<file path="src/rtl/multicycle_ctrl.sv">
// Multi-cycle RV32I sequencer: FETCH/DECODE/EXEC/MEM/WB over one shared req/ack memory port.
// Define MC_PERF_CNT_EN to build the cycle and retired-instruction counters; otherwise both ports read 0.
module multicycle_ctrl #(
    parameter int CNT_W = 32
) (
    input  logic             clk,
    input  logic             rstn,
    input  logic [6:0]       opcode,
    input  logic             branch_taken,
    input  logic             mem_ack,
    output logic             mem_req,
    output logic             mem_we,
    output logic             addr_sel,
    output logic             ir_we,
    output logic             mdr_we,
    output logic             pc_we,
    output logic [2:0]       pc_sel,
    output logic             reg_write,
    output logic [2:0]       reg_sel,
    output logic             alu_src,
    output logic             illegal,
    output logic [2:0]       state,
    output logic [CNT_W-1:0] cycle_cnt,
    output logic [CNT_W-1:0] instret_cnt
);
    // state  | meaning
    // IDLE   | post-reset, one cycle before the first fetch
    // FETCH  | instruction read at PC, IR loads on ack
    // DECODE | opcode legality check
    // EXEC   | ALU operation; branches retire here
    // MEM    | data access at ALU result; stores retire on ack
    // WB     | register writeback and PC update
    // TRAP   | illegal opcode, held until reset
    localparam logic [2:0] S_IDLE   = 3'd0;
    localparam logic [2:0] S_FETCH  = 3'd1;
    localparam logic [2:0] S_DECODE = 3'd2;
    localparam logic [2:0] S_EXEC   = 3'd3;
    localparam logic [2:0] S_MEM    = 3'd4;
    localparam logic [2:0] S_WB     = 3'd5;
    localparam logic [2:0] S_TRAP   = 3'd7;

    localparam logic [2:0] PC_ALU = 3'b000;
    localparam logic [2:0] PC_P4  = 3'b010;
    localparam logic [2:0] PC_IMM = 3'b011;

    logic [2:0] r_state;
    logic [2:0] w_state_nxt;
    logic w_is_r, w_is_i, w_is_load, w_is_store, w_is_br;
    logic w_is_jal, w_is_jalr, w_is_lui, w_is_auipc;
    logic w_legal, w_imm;

    assign w_is_r     = (opcode == 7'b0110011);
    assign w_is_i     = (opcode == 7'b0010011);
    assign w_is_load  = (opcode == 7'b0000011);
    assign w_is_store = (opcode == 7'b0100011);
    assign w_is_br    = (opcode == 7'b1100011);
    assign w_is_jal   = (opcode == 7'b1101111);
    assign w_is_jalr  = (opcode == 7'b1100111);
    assign w_is_lui   = (opcode == 7'b0110111);
    assign w_is_auipc = (opcode == 7'b0010111);
    assign w_legal    = w_is_r | w_is_i | w_is_load | w_is_store | w_is_br |
                        w_is_jal | w_is_jalr | w_is_lui | w_is_auipc;
    assign w_imm      = w_is_i | w_is_load | w_is_store | w_is_jalr;

    always_ff @(posedge clk or negedge rstn) begin
        if (!rstn) r_state <= S_IDLE;
        else       r_state <= w_state_nxt;
    end

    always_comb begin
        w_state_nxt = S_IDLE;
        case (r_state)
            S_IDLE:   w_state_nxt = S_FETCH;
            S_FETCH:  w_state_nxt = mem_ack ? S_DECODE : S_FETCH;
            S_DECODE: w_state_nxt = w_legal ? S_EXEC : S_TRAP;
            S_EXEC: begin
                if (w_is_br)                       w_state_nxt = S_FETCH;
                else if (w_is_load || w_is_store)  w_state_nxt = S_MEM;
                else                               w_state_nxt = S_WB;
            end
            S_MEM: begin
                if (!mem_ack)        w_state_nxt = S_MEM;
                else if (w_is_store) w_state_nxt = S_FETCH;
                else                 w_state_nxt = S_WB;
            end
            S_WB:     w_state_nxt = S_FETCH;
            S_TRAP:   w_state_nxt = S_TRAP;
            default:  w_state_nxt = S_IDLE;
        endcase
    end

    always_comb begin
        mem_req   = 1'b0;
        mem_we    = 1'b0;
        addr_sel  = 1'b0;
        ir_we     = 1'b0;
        mdr_we    = 1'b0;
        pc_we     = 1'b0;
        pc_sel    = PC_ALU;
        reg_write = 1'b0;
        reg_sel   = 3'b000;
        alu_src   = 1'b0;
        case (r_state)
            S_FETCH: begin
                mem_req = 1'b1;
                ir_we   = mem_ack;
            end
            S_EXEC: begin
                alu_src = w_imm;
                if (w_is_br) begin
                    pc_we  = 1'b1;
                    pc_sel = branch_taken ? PC_IMM : PC_P4;
                end
            end
            S_MEM: begin
                mem_req  = 1'b1;
                addr_sel = 1'b1;
                alu_src  = 1'b1;
                mem_we   = w_is_store;
                if (mem_ack) begin
                    mdr_we = w_is_load;
                    if (w_is_store) begin
                        pc_we  = 1'b1;
                        pc_sel = PC_P4;
                    end
                end
            end
            S_WB: begin
                reg_write = 1'b1;
                pc_we     = 1'b1;
                alu_src   = w_imm;
                if (w_is_load)                  reg_sel = 3'b001;
                else if (w_is_jal || w_is_jalr) reg_sel = 3'b010;
                else if (w_is_auipc)            reg_sel = 3'b011;
                else if (w_is_lui)              reg_sel = 3'b100;
                if (w_is_jal)       pc_sel = PC_IMM;
                else if (w_is_jalr) pc_sel = PC_ALU;
                else                pc_sel = PC_P4;
            end
            default: ;
        endcase
    end

    assign illegal = (r_state == S_TRAP);
    assign state   = r_state;

`ifdef MC_PERF_CNT_EN
    localparam logic [CNT_W-1:0] CNT_ONE = 1;
    logic [CNT_W-1:0] r_cycle_cnt;
    logic [CNT_W-1:0] r_instret_cnt;

    // TRAP freezes both counters so the values at the fault stay readable.
    always_ff @(posedge clk or negedge rstn) begin
        if (!rstn) begin
            r_cycle_cnt   <= '0;
            r_instret_cnt <= '0;
        end else if (r_state != S_TRAP) begin
            r_cycle_cnt <= r_cycle_cnt + CNT_ONE;
            if (pc_we) r_instret_cnt <= r_instret_cnt + CNT_ONE;
        end
    end

    assign cycle_cnt   = r_cycle_cnt;
    assign instret_cnt = r_instret_cnt;
`else
    assign cycle_cnt   = '0;
    assign instret_cnt = '0;
`endif

endmodule
</file>
<file path="config.mk">
export PLATFORM = asap7
export DESIGN_NAME = multicycle_ctrl
export DESIGN_NICKNAME = d
export VERILOG_FILES = /design/src/rtl/multicycle_ctrl.sv
export SDC_FILE = /design/constraint.sdc
export NUM_CORES = 1
export LEC_CHECK = 0
export BUFFER_PORTS_ARGS = -buffer_cell BUFx2_ASAP7_75t_R
export CORE_MARGIN = 1.5
export CORE_UTILIZATION = 29
export CORNER = BC
export DETAILED_ROUTE_END_ITERATION = 8
export HOLD_SLACK_MARGIN = 6.0
export PLACE_DENSITY = 0.68
export SLEW_MARGIN = 20
export SYNTH_ARGS = -nofsm -noshare
export SYNTH_HDL_FRONTEND = slang
export SYNTH_SLANG_ARGS = --single-unit
</file>
<file path="constraint.sdc">
# times in ps, capacitances in fF
create_clock -name clk -period 290 [get_ports clk]
set_input_delay 29 -clock clk [delete_from_list [all_inputs] [get_ports clk]]
set_output_delay 29 -clock clk [all_outputs]
set_load 2 [all_outputs]
</file>
# Yosys cells after proc, flatten, opt, wreduce, memory -nomap -nowiden
# Cells that the tools add are included.
dict set report totals {
  ff_bits 3
  latch_bits 0
  mem_bits_rw 0
  rom_bits 0
  out_inout_bits 82
  mem_count 0
}
dict set report classes {
  add_sub_neg 0
  multipliers 0
  n_div 0
  magnitude_cmp 0
  eq_ne 15
  n_shift 0
  n_mux 31
  n_bitwise 11
  n_reduce_logical 6
}
# operator n
set ops {}
lappend ops {{two-way mux 3 bit} 9}
lappend ops {{== test 7 x 6 -> 1 bit (second input constant)} 3}
lappend ops {{== test 7 bit (second input constant)} 3}
lappend ops {{case mux 3 bit (6 select lines)} 1}
lappend ops {{== test 7 x 5 -> 1 bit (second input constant)} 2}
lappend ops {{two-way mux 1 bit} 12}
lappend ops {{two-way mux 2 bit} 6}
lappend ops {{bitwise OR 1 bit} 11}
lappend ops {{== test 3 bit (second input constant)} 3}
lappend ops {{== test 7 x 2 -> 1 bit (second input constant)} 1}
lappend ops {{== test 3 x 2 -> 1 bit (second input constant)} 2}
lappend ops {{case mux 2 bit (3 select lines)} 1}
lappend ops {{OR reduction 2 bit} 3}
lappend ops {{== test 3 x 1 -> 1 bit (second input constant)} 1}
lappend ops {{logical NOT 3 bit} 1}
lappend ops {{case mux 1 bit (3 select lines)} 1}
lappend ops {{logical OR 1 bit} 2}
lappend ops {{case mux 1 bit (2 select lines)} 1}

# Logic depth before layout (Yosys ltp)
# Gate-level depths: netlist (run 1).
dict set report logic_depth {
  ltp_word 11
  depth_mapped 6
}

# Worst setup path before layout (run 1)
# OpenSTA, ideal clock, no wires.
dict set report synth_path {
  kind {register to output}
  startpoint {register r_state[1], in the netlist state[1]}
  endpoint {output port pc_sel[0]}
  t_arrival_ps 150.8
  required_time_ps 261.0
  slack_ps 110.2
  path_stages_with_launch 6
  n_path_buf 0
  path_cell_list {DFFASRHQNx1 -> INVx5 -> OR3x2 -> INVx4 -> AND3x1 -> OA21x2}
}
dict set report synth_via {
  elab_chain_len 2
}
# element line
set synth_rtl {}
lappend synth_rtl {{start, declared} 46} ;# logic [2:0] r_state;
lappend synth_rtl {{start signal, assigned} 67} ;# else r_state <= w_state_nxt;
lappend synth_rtl {{== test 3 bit or == test 3 x 2 -> 1 bit (tied branches)} 103} ;# case (r_state)
lappend synth_rtl {{case mux 2 bit (3 select lines) *} 103}
lappend synth_rtl {{end, declared} 17} ;# output logic [2:0] pc_sel,
# Mark *: on every way between the ends. The rest lies on a longest branch, timed or not.

# Final worst setup path (run 1)
# Same ends and word-level chain as after synthesis.

==> results of run 1 <==
[placed cells by master, fill, tap and decap left out, types with 2 or more instances in the layout]
cell type	instances
TIELOx1	65
BUFx2	32
NAND2x1	7
OR3x1	6
AND3x1	5
INVx1	5
AO21x1	5
NOR2x1	4
OR4x1	4
AND4x1	3
OR2x2	3
OA21x2	3
DFFASRHQNx1	3
TIEHIx1	3
INVx3	2
AND2x2	2
INVx2	2
OA211x2	2
AND5x1	2
[worst max-delay path, delay by kind of cell (launching register included)]
| kind | cells | cell delay, ps |
|---|---|---|
| AO/OA/AOI/OAI | 1 | 15 |
| buffers and inverters | 3 | 34 |
| flip-flops | 1 | 62 |
| AND/OR/NAND/NOR | 2 | 54 |
[cells by family after synthesis]
| group | Yosys count | synth area share |
|---|---|---|
| compound gates | 13 | 0.114 |
| xor+xnor | 1 | 0.0128 |
| buf+inv | 80 | 0.467 |
| flops | 3 | 0.0910 |
| other cells | 2 | 0.00700 |
| simple gates | 40 | 0.308 |
[synthesized netlist by cell type (2+ instances only)]
cell type / n / area [µm²]
AO21x1: 5 / 0.437
INVx2: 2 / 0.117
INVx1: 5 / 0.219
OR3x1: 6 / 0.525
AND3x1: 5 / 0.437
INVx3: 2 / 0.146
OA211x2: 2 / 0.233
DFFASRHQNx1: 3 / 1.14
BUFx2: 66 / 4.81
OA21x2: 3 / 0.306
OR4x1: 4 / 0.408
NOR2x1: 4 / 0.350
OR2x2: 3 / 0.262
AND5x1: 2 / 0.233
NAND2x1: 7 / 0.612
AND2x2: 2 / 0.175
AND4x1: 3 / 0.306
[metal layers]
layer  routed length (µm)  vias up
M1                      -      381
M2                    113      463
M3                    128      118
M4                     55       51
M5                     41        0
M6                      0        0
M7                      0        -
[how the worst max path moves through the flow]
| stage | endpoint | slack [ps] | depth (start not counted) |
|---|---|---|---|
| 2_1_floorplan | pc_sel[0] | 110 | 5 |
| 3_3_place_gp | pc_sel[0] | 96 | 6 |
| 3_5_place_dp | pc_sel[0] | 95 | 6 |
| 4_1_cts | pc_sel[0] | 67 | 6 |
| 5_1_grt | pc_sel[0] | 61 | 6 |
| 6_report | pc_sel[0] | 67 | 6 |
[power groups by stage]
stage | logic, mW | registers, mW | clock network [mW]
after CTS | 0.154 | 0.0466 | 0.0266
after detailed placement | 0.154 | 0.0468 | 0
after global routing | 0.162 | 0.0478 | 0.0278
final | 0.154 | 0.0469 | 0.0264
after global placement | 0.154 | 0.0465 | 0
after floorplan | 0.154 | 0.0343 | 0
[metrics by stage]
stage | utilization | power (mW) | instance area [µm²]
6_report | 0.342 | 0.227 | 13.9
5_1_grt | 0.342 | 0.238 | 13.9
4_1_cts | 0.342 | 0.228 | 13.9
3_5_place_dp | 0.333 | 0.201 | 13.5
3_3_place_gp | 0.333 | 0.200 | 13.5
2_1_floorplan | - | 0.188 | 15.4
[layout make-up]
| type | instances | area share |
|---|---|---|
| clock buffer | 4 | 0.0210 |
| multi-input combinational | 54 | 0.391 |
| inverter | 11 | 0.0483 |
| tie | 68 | 0.214 |
| timing repair buffer | 28 | 0.147 |
| sequential | 3 | 0.0818 |
| tap | 46 | 0.0965 |
==> metrics, run 1 <==
status=finished, final reports clean; Hold Vio Cnt, Final=0; largest net degree at the start of global routing=10; cell chain of the critical path=INVx5 -> OR3x2 -> INVx4 -> AND3x1 -> OA21x2 -> BUFx2; worst setup path class=register to primary output; core footprint=40.6 µm²; I/O pin count=93; GRT Total Usage=0.0431; Crit path required time=261 ps; worst vdd ir=3050 µV; dominant synthesized flop cell=DFFASRHQNx1; IO buf count=27; Final Critical Period=223 ps; register area=1.14 µm²; DP Cell Count=209; DRT antenna net count=0; Global Route M2 Usage=0.0791; final std cells w/o fill=about 210; vias in the first global route=1017; final setup vio count=0; FMAX=4480 MHz; post-cts sizing count=0; RSZ-0062 raised after global routing=false; area delta synth->final=11.2%; Die H=9.56 µm; max cap viols=0; pre-CTS setup slack=between 90 and 100 ps; power density over the cells=roughly 16000 nW/µm²; share of total power in the clock network=0.116; First-pass DRT Iterations=2; First DRT Iteration DRCs=19; Critical Path End Type=primary output; synthesized area per cell=0.0899 µm²; worst hold-check path type=input port to asynchronous set/reset pin; switching share of power=0.491; Pint=between 0.1 and 0.15 mW; reg-to-reg slack, setup=134 ps; FF-to-FF End=state[2]; GP Congestion=a little under 0.5; switching pwr=~0.11 mW; total grt overflow=0; mapped cell area=roughly 12 µm²; cell type of the slowest stage on the worst timing path=DFFASRHQNx1; first-pass GRT wire length=485 µm; crit path DAT=~190 ps; Mapped Cells=139; worst r2r src=state[1]; register area share after synthesis=0.0910; Clk pin slew, worst setup/hold paths=7 ps; CTS Root Cell=BUFx2; H-tree depth=1; max incr delay on CP=62 ps; Final WS setup=approximately 67 ps; full die area=~90 µm²; number of cells on the worst reg-to-reg path=4; Routed WL per cell=between 1.5 and 2 µm; number of clock sinks=3; Horiz. Die Dim=about 9.6 µm; Critical Path Source Type=register; Synth async-reset ratio=1.00; diode count=0; via/cell ratio=about 4.7; Core Rows=23; TNS Setup=0 ps; Comb power frac=0.677; DRC=0; Max clock buf depth=2; Post-CTS Hold Fix Bufs=1; CTS buffer count=3; CTS tree=built; Worst Setup SP=state[1]; HPWL Detailed=306 µm; area of the multi-input gates=5.44 µm²; Synth Warn #=1; Seq pwr share=0.206; Worst-Margin Slew=63.7 ps; fraction of layout cells with a size suffix above 1=0.304; Final Net Count=180; Final period util=0.769; Setup Skew=between 0.8 and 0.9 ps; Slew Limit Fails=0; Total Wirelength=339 µm; Worst-Skew Late Latency=26 ps; hold_ws=7.47 ps; GR Layer Usage M3=0.0712; Post-CTS Setup Bufs=0; leakage power=6.34 nW; layer with the highest usage=M2; Initial Utilization=0.308; crit-path max FO=7; fill count=about 240; FF+latch count, synth=3; Rel. slew slack=0.801; via count=a little over 1k; grt M4 use=0.0370; Netlist cell types=32; max FFs per register=3
(Power assumes the default switching activity.)
==> run 2: changes to the inputs <==
- PLACE_DENSITY: 0.68 -> 0.7
- clock period: 290 -> 190 ps (I/O delays scaled with it)
==> run 2 against run 1 <==
  * Final area up 5.9%
  * Non-clock buffer count up 9
  * The run now ends with setup timing unresolved
  * Combinational power up 90%
  * Critical path type unchanged
  * Clock skew down 0.13 ps
  * Worst setup slack worse by 76 ps
==> metrics, run 2 (synthesis gave the netlist of run 1 again) <==
status=finished with violations; violated checks=setup timing; full die area=about 90 µm²; Die H=9.56 µm; worst hold-check path type=input port to asynchronous set/reset pin; First-pass DRT Iterations=2; Core Rows=23; Final Net Count=189; Initial Utilization=0.308; switching share of power=0.458; max FFs per register=3; Slew Limit Fails=0; total grt overflow=0; share of total power in the clock network=0.101; CTS tree=built; M3 WL=134 µm; pre-CTS setup slack=between 10 and 15 ps; max incr delay on CP=51 ps; crit path DAT=180 ps; Buf/Inv on CP=2; core footprint=40.6 µm²; Routed WL per cell=1.59 µm; register area=between 1 and 1.5 µm²; final instance area=around 15 µm²; CTS Root Cell=BUFx2; I/O pin count=93; vias in the first global route=a little over 1k; via/cell ratio=4.82; fill count=242; Max clock buf depth=2; Setup Skew=0.766 ps; fraction of layout cells with a size suffix above 1=0.339; largest net degree at the start of global routing=10; DRT antenna net count=0; Comb power frac=0.747; Critical Path Source Type=register; Critical Path End Type=primary output; IO buf count=27; crit-path max FO=3; Hold Vio Cnt, Final=0; GP Congestion=between 0.5 and 0.6; Crit path required time=171 ps; FMAX=5030 MHz; power density over the cells=about 27000 nW/µm²; CP dominant cell by count=BUFx3; first-pass GRT wire length=500 µm; switching pwr=0.180 mW; reg-to-reg slack, setup=31 ps; final setup vio count=4; worst setup path class=register to primary output; DRC=0; Rel. slew slack=0.870; worst vdd ir=6500 µV; max cap viols=0; cell chain of the critical path=BUFx3 -> OR3x1 -> OA33x2 -> NAND2x1 -> BUFx3; wire length on M2=between 100 and 150 µm; routed wl M4=57 µm; Total Wirelength=354 µm; H-tree depth=1; cell type of the slowest stage on the worst timing path=DFFASRHQNx1; Final period util=1.05; Final WS setup=-8.62 ps; Final Critical Period=199 ps; Pint=0.213 mW; number of clock sinks=3; Horiz. Die Dim=9.56 µm; Worst-Margin Slew=41.7 ps; CTS buffer count=3; First DRT Iteration DRCs=12; via count=1075; Seq pwr share=0.151; diode count=0; area delta synth->final=17.7%; most frequent cells in the layout=65 x TIELOx1, 30 x BUFx2, 11 x BUFx3, 7 x NAND2x1, 6 x OR3x1; Worst-Skew Late Latency=25 ps; Pwr Total=around 0.4 mW; Post-DP Area=13.8 µm²; GRT Total Usage=0.0447; RSZ-0062 raised after global routing=true; HPWL Detailed=309 µm; utilization after layout=0.363; most common cell after layout, fill and taps aside=TIELOx1; leakage power=7.25 nW; area of the multi-input gates=5.44 µm²; Top delay family on crit path=flip-flops; Clk pin slew, worst setup/hold paths=7 ps; hold_ws=9.81 ps
[run 2: changes by cell type in the layout (fill, tap and decap cells not counted)]
cell / change
BUFx2: -2
BUFx3: +11
[run 2: power by group through the flow]
stage | clock (mW) | sequential [mW] | combinational, mW
6_report | 0.0398 | 0.0593 | 0.293
5_1_grt | 0.0418 | 0.0604 | 0.306
4_1_cts | 0.0405 | 0.0590 | 0.287
3_5_place_dp | 0 | 0.0639 | 0.256
3_3_place_gp | 0 | 0.0635 | 0.257
2_1_floorplan | 0 | 0.0524 | 0.235
[run 2: worst reg2reg max path, stage by stage (launching register included)]
cell         delay, ps
DFFASRHQNx1         51
BUFx3               20
BUFx3               15
AND3x1              21
AND2x2              17
INVx1                6
OA211x2             25
[run 2: metal layers]
metal | track usage | share of wire | up-vias
M1 | - | - | 399
M2 | 0.0850 | 0.33 | 503
M5 | 0.0303 | 0.12 | 0
M6 | 0 | 0 | 0
M3 | 0.0694 | 0.38 | 118
M7 | 0 | 0 | -
M4 | 0.0397 | 0.16 | 55
[run 2: cell type report]
cell class | count | area share
clock buffer | 4 | 0.0198
timing repair buffer | 37 | 0.194
tie | 68 | 0.202
inverter | 11 | 0.0456
multi-input combinational | 54 | 0.370
sequential | 3 | 0.0773
tap | 46 | 0.0912
[run 2: what timing repair did]
| item | in CTS | in global routing |
|---|---|---|
| setup buffers | 4 | 1 |
| gates resized for setup | 3 | 0 |
| hold buffers | 2 | 0 |
| cloned | 0 | 0 |
| setup endpoints to repair | 5 | 5 |
| pin swaps | 3 | 3 |
| hold endpoints to repair | 3 | 0 |
[run 2: final timing paths]
path	startpoint	cells after the start	endpoint
setup reg to reg	state[1]	6	state[0]
max in group asynchronous	rstn	3	state[0]
setup / recovery	state[1]	5	pc_we
hold reg to reg	state[1]	3	state[1]
min in group clk	mem_ack	4	state[1]
hold / removal	rstn	3	state[2]
[run 2: through the flow]
stage                     instances  TNS [ps]
after floorplan                 205         0
after global placement          212         0
after detailed placement        212         0
after CTS                       222     -22.8
after global routing            223     -46.7
final                           223     -26.0
==> run 3: changes to the inputs <==
- CORE_MARGIN: 1.5 -> 1.2
==> run 3 against run 2 <==
  * The flow still finishes with violations (setup timing)
  * Final area rose by 4.4%
  * Register-to-register slack got worse by 4 ps
  * Total power rose by 7.1%
  * Critical path type unchanged
  * Core utilization rose by 1.9 points
  * Largest cell class unchanged
  * Sequential share of layout area fell by 0.32 points
  * Non-clock buffer count rose by 6
  * Routed wire length fell by 6.8%
  * Sequential power rose by 4.4%
==> metrics, run 3 (synthesis gave the netlist of run 1 again) <==
final setup vio count=7; violated checks=setup timing; total grt overflow=0; Die H=8.96 µm; First-pass DRT Iterations=2; switching pwr=0.185 mW; pre-CTS setup slack=16.2 ps; most common cell after layout, fill and taps aside=TIELOx1; largest net degree at the start of global routing=10; Worst-Margin Slew=45.4 ps; GP Congestion=slightly below 0.5; Slew Limit Fails=0; most frequent cells in the layout=65 x TIELOx1, 26 x BUFx2, 20 x BUFx3, 7 x NAND2x1, 6 x OR3x1; Initial Utilization=0.311; Critical Path Source Type=register; Worst-Skew Late Latency=25 ps; Final Net Count=between 150 and 200; Critical Path End Type=primary output; Final Critical Period=between 150 and 200 ps; worst setup path class=register to primary output; Final WS setup=-4.68 ps; Horiz. Die Dim=approximately 9 µm; core footprint=40.2 µm²; hold_ws=9.88 ps; GRT Total Usage=0.0481; area delta synth->final=22.9%; share of total power in the clock network=0.096; Clk pin slew, worst setup/hold paths=approximately 7.4 ps; first-pass GRT wire length=482 µm; reg-to-reg slack, setup=between 20 and 30 ps; leakage power=about 8.0 nW; diode count=0; fill count=257; DRT antenna net count=0; Total Wirelength=330 µm; max cap viols=0; worst hold-check path type=input port to asynchronous set/reset pin; number of clock sinks=3; Comb power frac=0.756; Hold Vio Cnt, Final=0; crit-path max FO=4; vias in the first global route=1116; CTS buffer count=3; crit path DAT=176 ps; I/O pin count=93; IO buf count=27; DRC=0; Setup Skew=0.893 ps; max FFs per register=3; FMAX=a little over 5000 MHz; Max clock buf depth=2; via count=1073; H-tree depth=1; via/cell ratio=4.69; status=finished with violations; Core Rows=23; Final period util=1.02; CTS tree=built; First DRT Iteration DRCs=12; HPWL Detailed=282 µm; full die area=80.4 µm²; Crit path required time=171 ps; worst vdd ir=approximately 5300 µV; Rel. slew slack=0.858; switching share of power=0.440; CTS Root Cell=BUFx2; Seq pwr share=0.147; Pint=0.235 mW; Routed WL per cell=around 1.4 µm; RSZ-0062 raised after global routing=true; power density over the cells=between 20000 and 30000 nW/µm²; fraction of layout cells with a size suffix above 1=0.361
## run 3: timing repair
item | in CTS | in global routing
gates resized for setup | 7 | 2
cloned | 0 | 0
pin swaps | 5 | 4
endpoints found under the setup margin | 5 | 8
hold buffers | 2 | 0
endpoints found under the hold margin | 3 | 0
setup buffers | 8 | 3
## run 3: worst max-delay path, cell delays in order (launching register included)
cell	delay, ps
DFFASRHQNx1	57
INVx5	8
OR3x2	30
INVx4	7
AND3x1	17
OA21x2	16
BUFx3	13
## run 3: routing by layer
metal / wire length (µm) / GRT usage / vias to the layer above
M4: 62 / 0.0459 / 51
M7: 0 / 0 / -
M1: - / - / 411
M5: 43 / 0.0293 / 0
M2: 94 / 0.0769 / 497
M3: 130 / 0.0880 / 114
M6: 0 / 0 / 0
## run 3: power groups by stage
| stage | combinational [mW] | clock, mW | sequential [mW] |
|---|---|---|---|
| after floorplan | 0.235 | 0 | 0.0524 |
| after global placement | 0.260 | 0 | 0.0650 |
| after detailed placement | 0.260 | 0 | 0.0653 |
| after CTS | 0.312 | 0.0406 | 0.0618 |
| after global routing | 0.334 | 0.0432 | 0.0634 |
| final | 0.317 | 0.0404 | 0.0619 |
## run 3: final timing paths
kind,start,end,cells after the start
min reg2reg,state[0],state[1],3
max,state[1],pc_sel[0],6
max in group asynchronous,rstn,state[2],3
min,rstn,state[1],3
min in group clk,mem_ack,state[1],4
max reg2reg,state[1],state[2],5
## run 3: layout make-up
type / count / area [µm²] / area share
timing repair buffer: 43 / 3.50 / 0.228
sequential: 3 / 1.14 / 0.0741
inverter: 11 / 0.671 / 0.0437
tap: 46 / 1.34 / 0.0874
multi-input combinational: 54 / 5.44 / 0.354
clock buffer: 4 / 0.292 / 0.0190
tie: 68 / 2.97 / 0.194
## run 3: metrics by stage
stage / util / power, mW / TNS [ps] / std cells / area, µm²
2_1_floorplan: - / 0.288 / 0 / 205 / 15.4
3_5_place_dp: 0.345 / 0.326 / 0 / 213 / 13.9
3_3_place_gp: 0.345 / 0.325 / 0 / 213 / 13.9
4_1_cts: 0.376 / 0.414 / -11.5 / 227 / 15.1
5_1_grt: 0.382 / 0.441 / -71.8 / 229 / 15.4
6_report: 0.382 / 0.420 / -17.4 / 229 / 15.4
